<file path="src/rtl/traffic_multi_if.sv">
// Signal bundle between the traffic_multi controller and its environment.
// master = controller side, slave = sensor/lamp side. Preemption signals exist only with TRAFFIC_PREEMPT_EN.
interface traffic_multi_if #(
  parameter int N_DIR = 4
);
  localparam int IDX_W = (N_DIR > 1) ? $clog2(N_DIR) : 1;

  logic [N_DIR-1:0]   sensor;
  logic [3*N_DIR-1:0] lights;
  logic [IDX_W-1:0]   grant_idx;
  logic               busy;

`ifdef TRAFFIC_PREEMPT_EN
  logic               emerg_req;
  logic [IDX_W-1:0]   emerg_dir;

  modport master (
    input  sensor, emerg_req, emerg_dir,
    output lights, grant_idx, busy
  );

  modport slave (
    output sensor, emerg_req, emerg_dir,
    input  lights, grant_idx, busy
  );
`else
  modport master (
    input  sensor,
    output lights, grant_idx, busy
  );

  modport slave (
    output sensor,
    input  lights, grant_idx, busy
  );
`endif
endinterface

</file>
<file path="src/rtl/traffic_multi.sv">
// Round-robin multi-approach traffic light controller: IDLE/GREEN/YELLOW/ALLRED phases.
// Optional emergency preemption enabled by defining TRAFFIC_PREEMPT_EN.
module traffic_multi #(
  parameter int N_DIR      = 4,
  parameter int GREEN_CYC  = 8,
  parameter int YELLOW_CYC = 3,
  parameter int ALLRED_CYC = 1,
  parameter int CNT_W      = 8
) (
  input  logic            clk,
  input  logic            rst,
  traffic_multi_if.master bus
);
  localparam int IDX_W = (N_DIR > 1) ? $clog2(N_DIR) : 1;

  localparam logic [CNT_W-1:0] GREEN_LOAD  = CNT_W'(GREEN_CYC - 1);
  localparam logic [CNT_W-1:0] YELLOW_LOAD = CNT_W'(YELLOW_CYC - 1);
  localparam logic [CNT_W-1:0] ALLRED_LOAD = CNT_W'(ALLRED_CYC - 1);
  localparam logic [IDX_W:0]   N_DIR_W     = (IDX_W + 1)'(N_DIR);
  localparam logic [IDX_W-1:0] LAST_RST    = IDX_W'(N_DIR - 1);

  typedef enum logic [1:0] {IDLE, GREEN, YELLOW, ALLRED} state_t;

  state_t           state_reg, state_next;
  logic [CNT_W-1:0] timer_reg, timer_next;
  logic [IDX_W-1:0] grant_reg, grant_next;
  logic [IDX_W-1:0] last_grant_reg, last_grant_next;

  logic [N_DIR-1:0]   grant_onehot;
  logic [2*N_DIR-1:0] sensor_dbl;
  logic [2*N_DIR-1:0] sensor_rot;
  logic [IDX_W-1:0]   rr_off;
  logic [IDX_W:0]     rr_sum;
  logic [IDX_W-1:0]   rr_sel;
  logic               any_req;
  logic               other_req;

  logic               emerg_act;
  logic [IDX_W-1:0]   emerg_dir_int;
  logic               arb_go;
  logic [IDX_W-1:0]   arb_pick;
  logic               preempt_away;
  logic               preempt_hold;

`ifdef TRAFFIC_PREEMPT_EN
  assign emerg_act     = bus.emerg_req;
  assign emerg_dir_int = bus.emerg_dir;
`else
  assign emerg_act     = 1'b0;
  assign emerg_dir_int = '0;
`endif

  genvar gi;
  generate
    for (gi = 0; gi < N_DIR; gi++) begin : g_onehot
      assign grant_onehot[gi] = (grant_reg == IDX_W'(gi));
    end
  endgenerate

  assign any_req   = |bus.sensor;
  assign other_req = |(bus.sensor & ~grant_onehot);

  // Doubling the request vector turns the wrap-around scan into a plain shift.
  assign sensor_dbl = {bus.sensor, bus.sensor};
  assign sensor_rot = sensor_dbl >> ({1'b0, last_grant_reg} + 1'b1);

  always_comb begin
    rr_off = '0;
    for (int k = N_DIR - 1; k >= 0; k--) begin
      if (sensor_rot[k]) rr_off = IDX_W'(k);
    end
  end

  always_comb begin
    rr_sum = {1'b0, last_grant_reg} + 1'b1 + {1'b0, rr_off};
    if (rr_sum >= N_DIR_W) rr_sum = rr_sum - N_DIR_W;
    rr_sel = rr_sum[IDX_W-1:0];
  end

  assign arb_go       = emerg_act | any_req;
  assign arb_pick     = emerg_act ? emerg_dir_int : rr_sel;
  assign preempt_away = emerg_act & (grant_reg != emerg_dir_int);
  assign preempt_hold = emerg_act & (grant_reg == emerg_dir_int);

  always_ff @(posedge clk or posedge rst) begin
    if (rst) begin
      state_reg      <= IDLE;
      timer_reg      <= '0;
      grant_reg      <= '0;
      last_grant_reg <= LAST_RST;
    end else begin
      state_reg      <= state_next;
      timer_reg      <= timer_next;
      grant_reg      <= grant_next;
      last_grant_reg <= last_grant_next;
    end
  end

  always_comb begin
    state_next      = state_reg;
    timer_next      = timer_reg;
    grant_next      = grant_reg;
    last_grant_next = last_grant_reg;
    case (state_reg)
      IDLE: begin
        if (arb_go) begin
          state_next      = GREEN;
          timer_next      = GREEN_LOAD;
          grant_next      = arb_pick;
          last_grant_next = arb_pick;
        end
      end
      GREEN: begin
        // Once the minimum has elapsed, green is only released to a competing request.
        if (preempt_away) begin
          state_next = YELLOW;
          timer_next = YELLOW_LOAD;
        end else if (timer_reg != '0) begin
          timer_next = timer_reg - 1'b1;
        end else if (other_req && !preempt_hold) begin
          state_next = YELLOW;
          timer_next = YELLOW_LOAD;
        end
      end
      YELLOW: begin
        if (timer_reg != '0) begin
          timer_next = timer_reg - 1'b1;
        end else begin
          state_next = ALLRED;
          timer_next = ALLRED_LOAD;
        end
      end
      ALLRED: begin
        if (timer_reg != '0) begin
          timer_next = timer_reg - 1'b1;
        end else if (arb_go) begin
          state_next      = GREEN;
          timer_next      = GREEN_LOAD;
          grant_next      = arb_pick;
          last_grant_next = arb_pick;
        end else begin
          state_next = IDLE;
          timer_next = '0;
        end
      end
      default: begin
        state_next = IDLE;
        timer_next = '0;
      end
    endcase
  end

  // Lamp decode depends only on registered state, so only one approach can be non-red.
  generate
    for (gi = 0; gi < N_DIR; gi++) begin : g_lamp
      assign bus.lights[3*gi +: 3] =
        !grant_onehot[gi]     ? 3'b100 :
        (state_reg == GREEN)  ? 3'b001 :
        (state_reg == YELLOW) ? 3'b010 : 3'b100;
    end
  endgenerate

  assign bus.grant_idx = ((state_reg == GREEN) || (state_reg == YELLOW)) ? grant_reg : '0;
  assign bus.busy      = (state_reg != IDLE);

endmodule

</file>
<file path="src/flat_wrapper.sv">
// flat-port wrapper written by rule: the top's interface ports become plain ports
module traffic_multi_flat 
#(
  parameter int N_DIR      = 4,
  parameter int GREEN_CYC  = 8,
  parameter int YELLOW_CYC = 3,
  parameter int ALLRED_CYC = 1,
  parameter int CNT_W      = 8
)
  (clk, rst, bus_sensor, bus_lights, bus_grant_idx, bus_busy);
  traffic_multi_if #(.N_DIR(N_DIR)) bus_i ();
  input  logic clk;
  input  logic rst;
  input wire logic [$bits(bus_i.sensor)-1:0] bus_sensor;
  output wire logic [$bits(bus_i.lights)-1:0] bus_lights;
  output wire logic [$bits(bus_i.grant_idx)-1:0] bus_grant_idx;
  output wire logic [$bits(bus_i.busy)-1:0] bus_busy;
  assign bus_i.sensor = bus_sensor;
  assign bus_lights = bus_i.lights;
  assign bus_grant_idx = bus_i.grant_idx;
  assign bus_busy = bus_i.busy;
  traffic_multi #(.N_DIR(N_DIR), .GREEN_CYC(GREEN_CYC), .YELLOW_CYC(YELLOW_CYC), .ALLRED_CYC(ALLRED_CYC), .CNT_W(CNT_W)) u_core (.clk(clk), .rst(rst), .bus(bus_i));
endmodule
</file>
<file path="config.mk">
export PLATFORM = asap7
export DESIGN_NAME = traffic_multi_flat
export DESIGN_NICKNAME = d
export VERILOG_FILES = /design/src/rtl/traffic_multi_if.sv /design/src/rtl/traffic_multi.sv /design/src/flat_wrapper.sv
export SDC_FILE = /design/constraint.sdc
export NUM_CORES = 1
export LEC_CHECK = 0
export BUFFER_PORTS_ARGS = -buffer_cell BUFx2_ASAP7_75t_R
export CORE_UTILIZATION = 35
export CORNER = WC
export DETAILED_ROUTE_END_ITERATION = 10
export GPL_TIMING_DRIVEN = 0
export PLACE_DENSITY = 0.55
export SLEW_MARGIN = 10
export SYNTH_ARGS = -nofsm -noshare
export SYNTH_HDL_FRONTEND = slang
export SYNTH_SLANG_ARGS = --single-unit
</file>
<file path="constraint.sdc">
# times in ps, capacitances in fF
create_clock -name clk -period 550 [get_ports clk]
set_input_delay 55 -clock clk [delete_from_list [all_inputs] [get_ports clk]]
set_output_delay 55 -clock clk [all_outputs]
set_load 2 [all_outputs]
</file>
==> flow_summary.yaml, run 1 <==
finish:
  drive_gt1_share_pct: 35.8
  n_fill_cell: 287
  area_growth_pct: 18.5
  multi_input_area_um2: 11.3
  final_common_cell: "BUFx2"
  insertedDiodeCount: 0
  fin_nets: 195
  largest_reg_flops: 8
  layout_common_cells: "BUFx2 (29), INVx1 (20), NOR2x1 (14), DFFASRHQNx1 (14), TIEHIx1 (14)"
  seq_area_um2: 5.31
  final_area_um2: 22.2
route:
  wl_m2_um: 134
  ant_nets: 0
  wl_m4_um: 12
  viasPerCell: 5.98
  drt_first_pass_iters: 2
  avgRoutedWirePerCell_um: 1.47
  vias: 1429
  first_iter_violations: 14
  drc: 0
  m3_length_um: 184
  finalWirelength_um: 351
yosys:
  yosysSeqAreaShare_pct: 28.3
  yosys_warnings: 1
  syn_area_per_cell_um2: 0.121
  syn-cell-area_um2: 18.7
  synthCells: 155
  ys_seq_elements: 14
  synth.distinct_cells: 35
critical_path:
  start_kind: "flip-flop"
  rr_startpoint: "u_core.timer_reg[0]"
  cp.required_ps: 495
  crit_buf_inv: 4
  crit_family: "buffers and inverters"
  crit_top_cell: "BUFx2"
  reg2reg_depth: 5
  worstReg2RegEnd: "u_core.last_grant_reg[1]"
  cp_slowest_cell: "DFFASRHQNx1"
  crit_type: "reg2out"
  cpPeakStageDelay_ps: 89
  path_cells: "BUFx2 > INVx1 > AND2x2 > AND3x1 > BUFx2 > NOR2x1 > BUFx2"
  cp-end-kind: "output pin"
  cp_max_fo: 7
  r2r_slack_ps: 115
  worst_ep_arrival_time_ps: 410
cts:
  cts_root_buffer: "BUFx2"
  clock_path_buffers: 2
  cts_tree: "done"
  hold_buffers: 0
  cts_buffers: 3
  clk_latency_ps: 62
  htreeDepth: 1
  cts_setup_buffers: 0
  cts_sinks: 14
  clkTransAtPathRegs_ps: 38
  post_cts_resized: 0
outcome:
  status: "completed"
timing:
  setup_viol: 0
  hold_viol_final: 0
  relSlewSlack_pct: 38.2
  tns_ps: 0
  max_freq_ghz: 2.15
  worst_pin_slew_ps: 198
  final.setup_skew_ps: 5.33
  slew_violations: 0
  fin_crit_ps: 465
  finalCritPeriodShare_pct: 84.5
  rsz0062_at_grt: "no"
pwr:
  power_density_mw_per_mm2: 8190
  vdd_drop_max_mv: 1.46
  leakagePower_uw: 0.224
floorplan:
  start_util_pct: 36.6
  die_w_um: 9.32
  dieArea_um2: 86.8
  ios: 21
  core-area_um2: 51.2
  num_rows: 26
  dieHeight_um: 9.32
place:
  place_hpwl_um: 279
  gp_congestion: 0.518
  port_buffers: 16
  placed_cell_area_um2: 22.0
global_routing:
  grt_max_degree: 15
  grt_overflow_total: 0
  grt_pass1_wl_um: 593
  grtUsageTotal_pct: 5.27
  grt_pass1_vias: 1374
job:
  max_cap_viol_count: 0
min_path:
  hold_path_class: "in2async"
worst max-delay path by stage:
stage,slack [ps],start,endpoint,depth (start not counted)
finish,85,u_core.state_reg[1],bus_lights[8],7
global placement,122,u_core.timer_reg[0],u_core.last_grant_reg[1],5
CTS,84,u_core.state_reg[1],bus_lights[8],7
detailed placement,125,u_core.timer_reg[0],u_core.last_grant_reg[1],5
floorplan,149,u_core.timer_reg[0],u_core.last_grant_reg[1],5
global route,67,u_core.state_reg[1],bus_lights[5],7
per-stage QoR:
step           util (%)  hold WS, ps  setup slack, ps  std cells  power (uW)
3_5_place_dp       43.0         98.7              125        236         171
4_1_cts            43.4         35.0             83.5        239         183
6_report           43.4         34.7             85.4        239         182
2_1_floorplan         -         73.4              149        168         152
5_1_grt            43.4         37.7             67.4        239         190
3_3_place_gp       43.0         96.7              122        236         170
routing by layer:
layer | share of wire, % | track usage [%]
M2 | 38 | 10.6
M3 | 52 | 10.9
M4 | 3.4 | 1.69
M5 | 5.7 | 2.50
M6 | 0 | 0
M7 | 0 | 0
synth_stat cells (all sizes together):
cell | count | area share (%)
AND2 | 6 | 2.8
XNOR2 | 2 | 1.8
AND5 | 2 | 2.2
AND4 | 4 | 2.3
AO221 | 6 | 4.8
NOR3 | 1 | 0.86
NAND2 | 10 | 4.7
OA21 | 11 | 6.0
OA22 | 1 | 0.78
AND3 | 8 | 3.7
AO22 | 3 | 2.3
NOR2 | 15 | 7.3
DFFASRHQN | 14 | 28
OR4 | 4 | 2.2
AO21 | 8 | 3.7
OAI21 | 6 | 3.7
INV | 21 | 5.0
OAI22 | 1 | 0.78
AO32 | 1 | 0.62
OR2 | 1 | 0.62
TIEHI | 1 | 0.23
BUF | 15 | 6.2
AOI211 | 1 | 0.93
AO211 | 1 | 1.2
AOI21 | 5 | 3.1
OA211 | 3 | 1.9
OR3 | 4 | 1.9
logic make-up (layout without fill, tap and decap cells):
logic type | count (synthesis) | in the layout | synth area share [%]
and+or+nand+nor | 55 | 55 | 28.6
AOI/OAI and AO/OA | 47 | 47 | 29.9
buffers and inverters | 36 | 55 | 11.2
xor gates and xnor gates | 2 | 2 | 1.79
DFF | 14 | 14 | 28.3
other | 1 | 14 | 0.233
power by group:
| part | internal (uW) | switching, uW | total (uW) | leakage (uW) |
|---|---|---|---|---|
| clock | 4.39 | 7.12 | 11.5 | 0.00283 |
| combinational | 59.8 | 63.2 | 123 | 0.188 |
| sequential | 37.1 | 9.96 | 47.1 | 0.0328 |
| total | 101 | 80.3 | 182 | 0.224 |
final cells by class:
cell class              count  share of cell area, %
clock buffers               3                  0.985
multi-input cells         104                   50.8
flip-flops and latches     14                   23.9
tie cells                  14                   2.76
plain buffers              15                   5.25
well taps                  52                   6.83
inverters                  21                   4.20
repair buffers             16                   5.25
Power figures use the tool's default switching activity.
==> run 2: changes to the inputs <==
--- a/config.mk
+++ b/config.mk
@@ -10,7 +10,7 @@
 export CORNER = WC
 export DETAILED_ROUTE_END_ITERATION = 10
 export GPL_TIMING_DRIVEN = 0
-export PLACE_DENSITY = 0.55
+export PLACE_DENSITY = 0.57
 export SLEW_MARGIN = 10
 export SYNTH_ARGS = -nofsm -noshare
 export SYNTH_HDL_FRONTEND = slang
==> constraint.sdc (replaced) <==
# times in ps, capacitances in fF
create_clock -name clk -period 394 [get_ports clk]
set_input_delay 39.4 -clock clk [delete_from_list [all_inputs] [get_ports clk]]
set_output_delay 39.4 -clock clk [all_outputs]
set_load 2 [all_outputs]
==> run 2 against run 1 <==
Compared with the run above:
- the run now ends with setup timing unresolved
- clock power increased by 35%
- register-to-register slack worse by 120 ps
- first-iteration DRC count grew to 2.9 times the previous value
- critical endpoint is now u_core.last_grant_reg[1]
==> flow_summary.yaml, run 2 (same netlist as run 1, synthesis figures left out) <==
pwr:
  swShare_pct: 42.7
  p_int_uw: 170
  clockPowerShare_pct: 5.2
  combPwrFrac_pct: 73.7
  vdd_drop_max_mv: 2.13
  leakagePower_uw: 0.271
  p_sw_uw: 127
  p_seq_share_pct: 21.1
  power_density_mw_per_mm2: 12100
  power.total_uw: 297
floorplan:
  start_util_pct: 36.6
  num_rows: 26
  core-area_um2: 51.2
  dieHeight_um: 9.32
  die_w_um: 9.32
  dieArea_um2: 86.8
  ios: 21
route:
  vias: 1524
  avgRoutedWirePerCell_um: 1.53
  finalWirelength_um: 386
  m3_length_um: 186
  wl_m2_um: 160
  wl_m4_um: 29
  drt_first_pass_iters: 3
  ant_nets: 0
  drc: 0
  viasPerCell: 6.02
  first_iter_violations: 40
timing:
  hold_viol_final: 0
  relSlewSlack_pct: 38.9
  setup_slack_ps: -6.77
  slew_violations: 0
  max_freq_ghz: 2.50
  worst_pin_slew_ps: 195
  tns_ps: -6.77
  setup_viol: 1
  rsz0062_at_grt: "yes"
  final.setup_skew_ps: 5.97
  hold_slack_ps: 18.8
  fin_crit_ps: 401
  finalCritPeriodShare_pct: 102
cts:
  cts_buffers: 3
  cts_tree: "done"
  cts_sinks: 14
  clkTransAtPathRegs_ps: 37
  cts_root_buffer: "BUFx2"
  clk_latency_ps: 61
  clock_path_buffers: 2
  htreeDepth: 1
finish:
  post-route-util_pct: 47.9
  fin_nets: 209
  layout_common_cells: "BUFx2 (31), INVx1 (17), DFFASRHQNx1 (14), TIEHIx1 (14), NOR2x1 (13)"
  largest_reg_flops: 8
  area_growth_pct: 30.7
  drive_gt1_share_pct: 44.8
  insertedDiodeCount: 0
  n_fill_cell: 281
  final_common_cell: "BUFx2"
critical_path:
  crit_type: "reg2reg"
  cp-end-kind: "flip-flop"
  cp_max_fo: 5
  path_cells: "AND5x2 > AND5x2 > OAI21x1 > OR4x1 > OAI21x1"
  crit_buf_inv: 0
  cp.required_ps: 420
  crit_family: "simple AND/OR/NAND/NOR gates"
  worst_ep_arrival_time_ps: 427
  start_kind: "flip-flop"
  cpPeakStageDelay_ps: 103
  cp_slowest_cell: "DFFASRHQNx1"
global_routing:
  grtUsageTotal_pct: 5.61
  grt_max_degree: 15
  grt_pass1_wl_um: 652
  grt_overflow_total: 0
  grt_pass1_vias: 1425
job:
  max_cap_viol_count: 0
outcome:
  violations: "setup timing"
  status: "finished, violations left"
min_path:
  hold_path_class: "in2async"
place:
  place_hpwl_um: 287
  gp_congestion: 0.564
  port_buffers: 16
  place_ws_ps: -29.0
[run 2: what timing repair did]
item	CTS	global route
resized for setup	19	12
hold buffers	0	0
endpoints found under the hold margin	0	0
setup buffers	15	3
pin swaps	6	5
setup endpoints to repair	19	16
[run 2: cell type report]
class / count / area (um2) / share of cell area [%]
inverter: 21 / 1.02 / 4.17
multi-input combinational: 104 / 11.8 / 48.3
sequential: 14 / 5.31 / 21.7
timing repair buffer: 34 / 2.96 / 12.1
buffer: 11 / 1.04 / 4.23
clock buffer: 3 / 0.219 / 0.893
tap: 52 / 1.52 / 6.19
tie: 14 / 0.612 / 2.50
[run 2: path summary, 6_finish.rpt]
| path | start | endpoint | slack (ps) | depth (start not counted) |
|---|---|---|---|---|
| max | u_core.timer_reg[0] | u_core.last_grant_reg[1] | -7 | 5 |
| max reg2reg | u_core.timer_reg[0] | u_core.last_grant_reg[1] | -7 | 5 |
| min in group clk | bus_sensor[2] | u_core.grant_reg[0] | 53 | 4 |
| min reg2reg | u_core.grant_reg[0] | u_core.grant_reg[0] | 106 | 2 |
| min | rst | u_core.grant_reg[0] | 19 | 2 |
| max in group asynchronous | rst | u_core.last_grant_reg[1] | 282 | 2 |
[run 2: power groups by stage]
stage	logic (uW)	clock network (uW)	registers (uW)
floorplan	147	0	64.6
global placement	170	0	66.3
detailed placement	173	0	66.8
CTS	208	16.0	62.3
global route	229	17.0	63.1
finish	219	15.5	62.5
[run 2: routing by layer]
layer / global-route usage (%) / share of wire, %
M3: 11.0 / 48
M6: 0 / 0
M2: 13.1 / 41
M4: 2.11 / 7.5
M5: 0.979 / 2.1
M7: 0 / 0
[run 2: per-stage QoR]
step | cell area (um2) | instances
2_1_floorplan | 19.3 | 168
3_3_place_gp | 22.0 | 236
3_5_place_dp | 22.0 | 236
4_1_cts | 24.1 | 254
5_1_grt | 24.5 | 253
6_report | 24.5 | 253
==> run 3: changes to the inputs <==
--- a/config.mk
+++ b/config.mk
@@ -6,11 +6,14 @@
 export NUM_CORES = 1
 export LEC_CHECK = 0
 export BUFFER_PORTS_ARGS = -buffer_cell BUFx2_ASAP7_75t_R
+export CORE_ASPECT_RATIO = 0.8
 export CORE_UTILIZATION = 35
 export CORNER = WC
 export DETAILED_ROUTE_END_ITERATION = 10
 export GPL_TIMING_DRIVEN = 0
+export HOLD_SLACK_MARGIN = 2.0
 export PLACE_DENSITY = 0.57
+export REMOVE_ABC_BUFFERS = 1
 export SLEW_MARGIN = 10
 export SYNTH_ARGS = -nofsm -noshare
 export SYNTH_HDL_FRONTEND = slang
==> run 3 against run 2 <==
Compared with the run above:
- the flow still finishes with violations (setup timing)
- critical path depth is 2 higher
- setup slack better by 3.1 ps
- non-clock buffer count is 3 lower
- critical path type unchanged
- largest cell class unchanged
==> flow_summary.yaml, run 3 (same netlist as run 1, synthesis figures left out) <==
job:
  max_cap_viol_count: 0
finish:
  stdcell_count: 245
  final_common_cell: "BUFx2"
  largest_reg_flops: 8
  insertedDiodeCount: 0
  post-route-util_pct: 46.8
  drive_gt1_share_pct: 41.7
  fin_nets: 206
  layout_common_cells: "BUFx2 (33), INVx1 (17), NOR2x1 (14), DFFASRHQNx1 (14), TIEHIx1 (14)"
  final_area_um2: 23.6
  area_growth_pct: 25.8
pwr:
  vdd_drop_max_mv: 3.51
  swShare_pct: 42.0
  clockPowerShare_pct: 8.1
  leakagePower_uw: 0.252
  combPwrFrac_pct: 69.3
  p_sw_uw: 122
  p_seq_share_pct: 22.6
  power.total_uw: 290
  power_density_mw_per_mm2: 12300
  p_int_uw: 168
timing:
  final.setup_skew_ps: 5.27
  slew_violations: 0
  setup_viol: 5
  finalCritPeriodShare_pct: 101
  hold_slack_ps: 16.5
  max_freq_ghz: 2.51
  worst_pin_slew_ps: 197
  hold_viol_final: 0
  rsz0062_at_grt: "yes"
  setup_slack_ps: -3.67
  fin_crit_ps: 398
  relSlewSlack_pct: 38.4
floorplan:
  dieArea_um2: 87.0
  dieHeight_um: 8.54
  core-area_um2: 50.3
  start_util_pct: 37.2
  num_rows: 23
  ios: 21
  die_w_um: 10.2
place:
  post-place-cells: 219
  gp_congestion: 0.530
  port_buffers: 20
  place_hpwl_um: 285
  placed_cell_area_um2: 20.9
global_routing:
  grt_max_degree: 15
  grt_overflow_total: 0
  grt_pass1_vias: 1389
  grtUsageTotal_pct: 5.57
  grt_pass1_wl_um: 616
cts:
  cts_buffers: 3
  hold_buffers: 0
  clkTransAtPathRegs_ps: 41
  htreeDepth: 1
  cts_root_buffer: "BUFx2"
  clk_latency_ps: 63
  cts_tree: "done"
  cts_sinks: 14
  clock_path_buffers: 2
critical_path:
  rr_startpoint: "u_core.grant_reg[1]"
  cp-end-kind: "flip-flop"
  reg2reg_depth: 7
  worstReg2RegEnd: "u_core.timer_reg[5]"
  r2r_slack_ps: -4
  cp.required_ps: 429
  cp_max_fo: 6
  worst_ep_arrival_time_ps: 433
  cp-endpoint: "u_core.timer_reg[5]"
  start_kind: "flip-flop"
  startpoint: "u_core.grant_reg[1]"
  crit_type: "reg2reg"
outcome:
  violations: "setup timing"
  status: "finished, violations left"
route:
  first_iter_violations: 30
  viasPerCell: 6.23
  finalWirelength_um: 375
  vias: 1527
  avgRoutedWirePerCell_um: 1.53
  drc: 0
  drt_first_pass_iters: 3
  ant_nets: 0
min_path:
  hold_path_class: "in2async"
run 3: power groups by stage:
stage,Combinational [uW],Clock (uW),Sequential [uW]
finish,201,23.5,65.3
global route,211,24.8,66.5
CTS,186,23.8,68.2
detailed placement,149,0,81.0
global placement,148,0,80.7
floorplan,124,0,76.6
run 3: metrics by stage:
stage | worst slack (ps) | TNS, ps
finish | -3.67 | -10.8
global route | -16.6 | -127
CTS | -7.46 | -27.0
detailed placement | -52.5 | -306
global placement | -51.4 | -277
floorplan | -18.2 | -75.2
run 3: worst min path at each step:
stage,startpoint,end,slack (ps),depth (start not counted)
after floorplan,rst,u_core.grant_reg[0],58,1
after global placement,rst,u_core.grant_reg[1],96,2
after detailed placement,u_core.timer_reg[3],u_core.timer_reg[3],98,1
after CTS,rst,u_core.timer_reg[7],18,2
after global routing,rst,u_core.timer_reg[7],19,2
final,rst,u_core.timer_reg[7],17,2
run 3: repair_timing:
item | 4_1_cts | 5_1_grt
pin swaps | 8 | 10
setup endpoints to repair | 24 | 14
resized for setup | 5 | 8
setup buffers | 17 | 5
run 3: metal layers:
metal | vias up | routed length (um) | global-route usage, %
M1 | 606 | - | -
M2 | 841 | 159 | 13.5
M3 | 72 | 171 | 10.4
M4 | 8 | 38 | 2.34
M5 | 0 | 5 | 0.877
M6 | 0 | 0 | 0
M7 | - | 0 | 0
run 3: final cells by class:
type,instances,area (um2)
Sequential cell,14,5.31
Fill cell,280,26.7
Multi-Input combinational cell,104,11.5
Timing Repair Buffer,42,3.41
Tie cell,14,0.612
Clock buffer,4,0.394
Inverter,21,0.977
Tap cell,46,1.34
run 3: worst max-delay path, cell delays in order (launching register included):
cell and delay (ps):
DFFASRHQNx1 121, BUFx3 48, NAND2x1 16, OA211x2 40
OA211x2 53, AOI21x1 29, BUFx3 41, OAI21x1 19
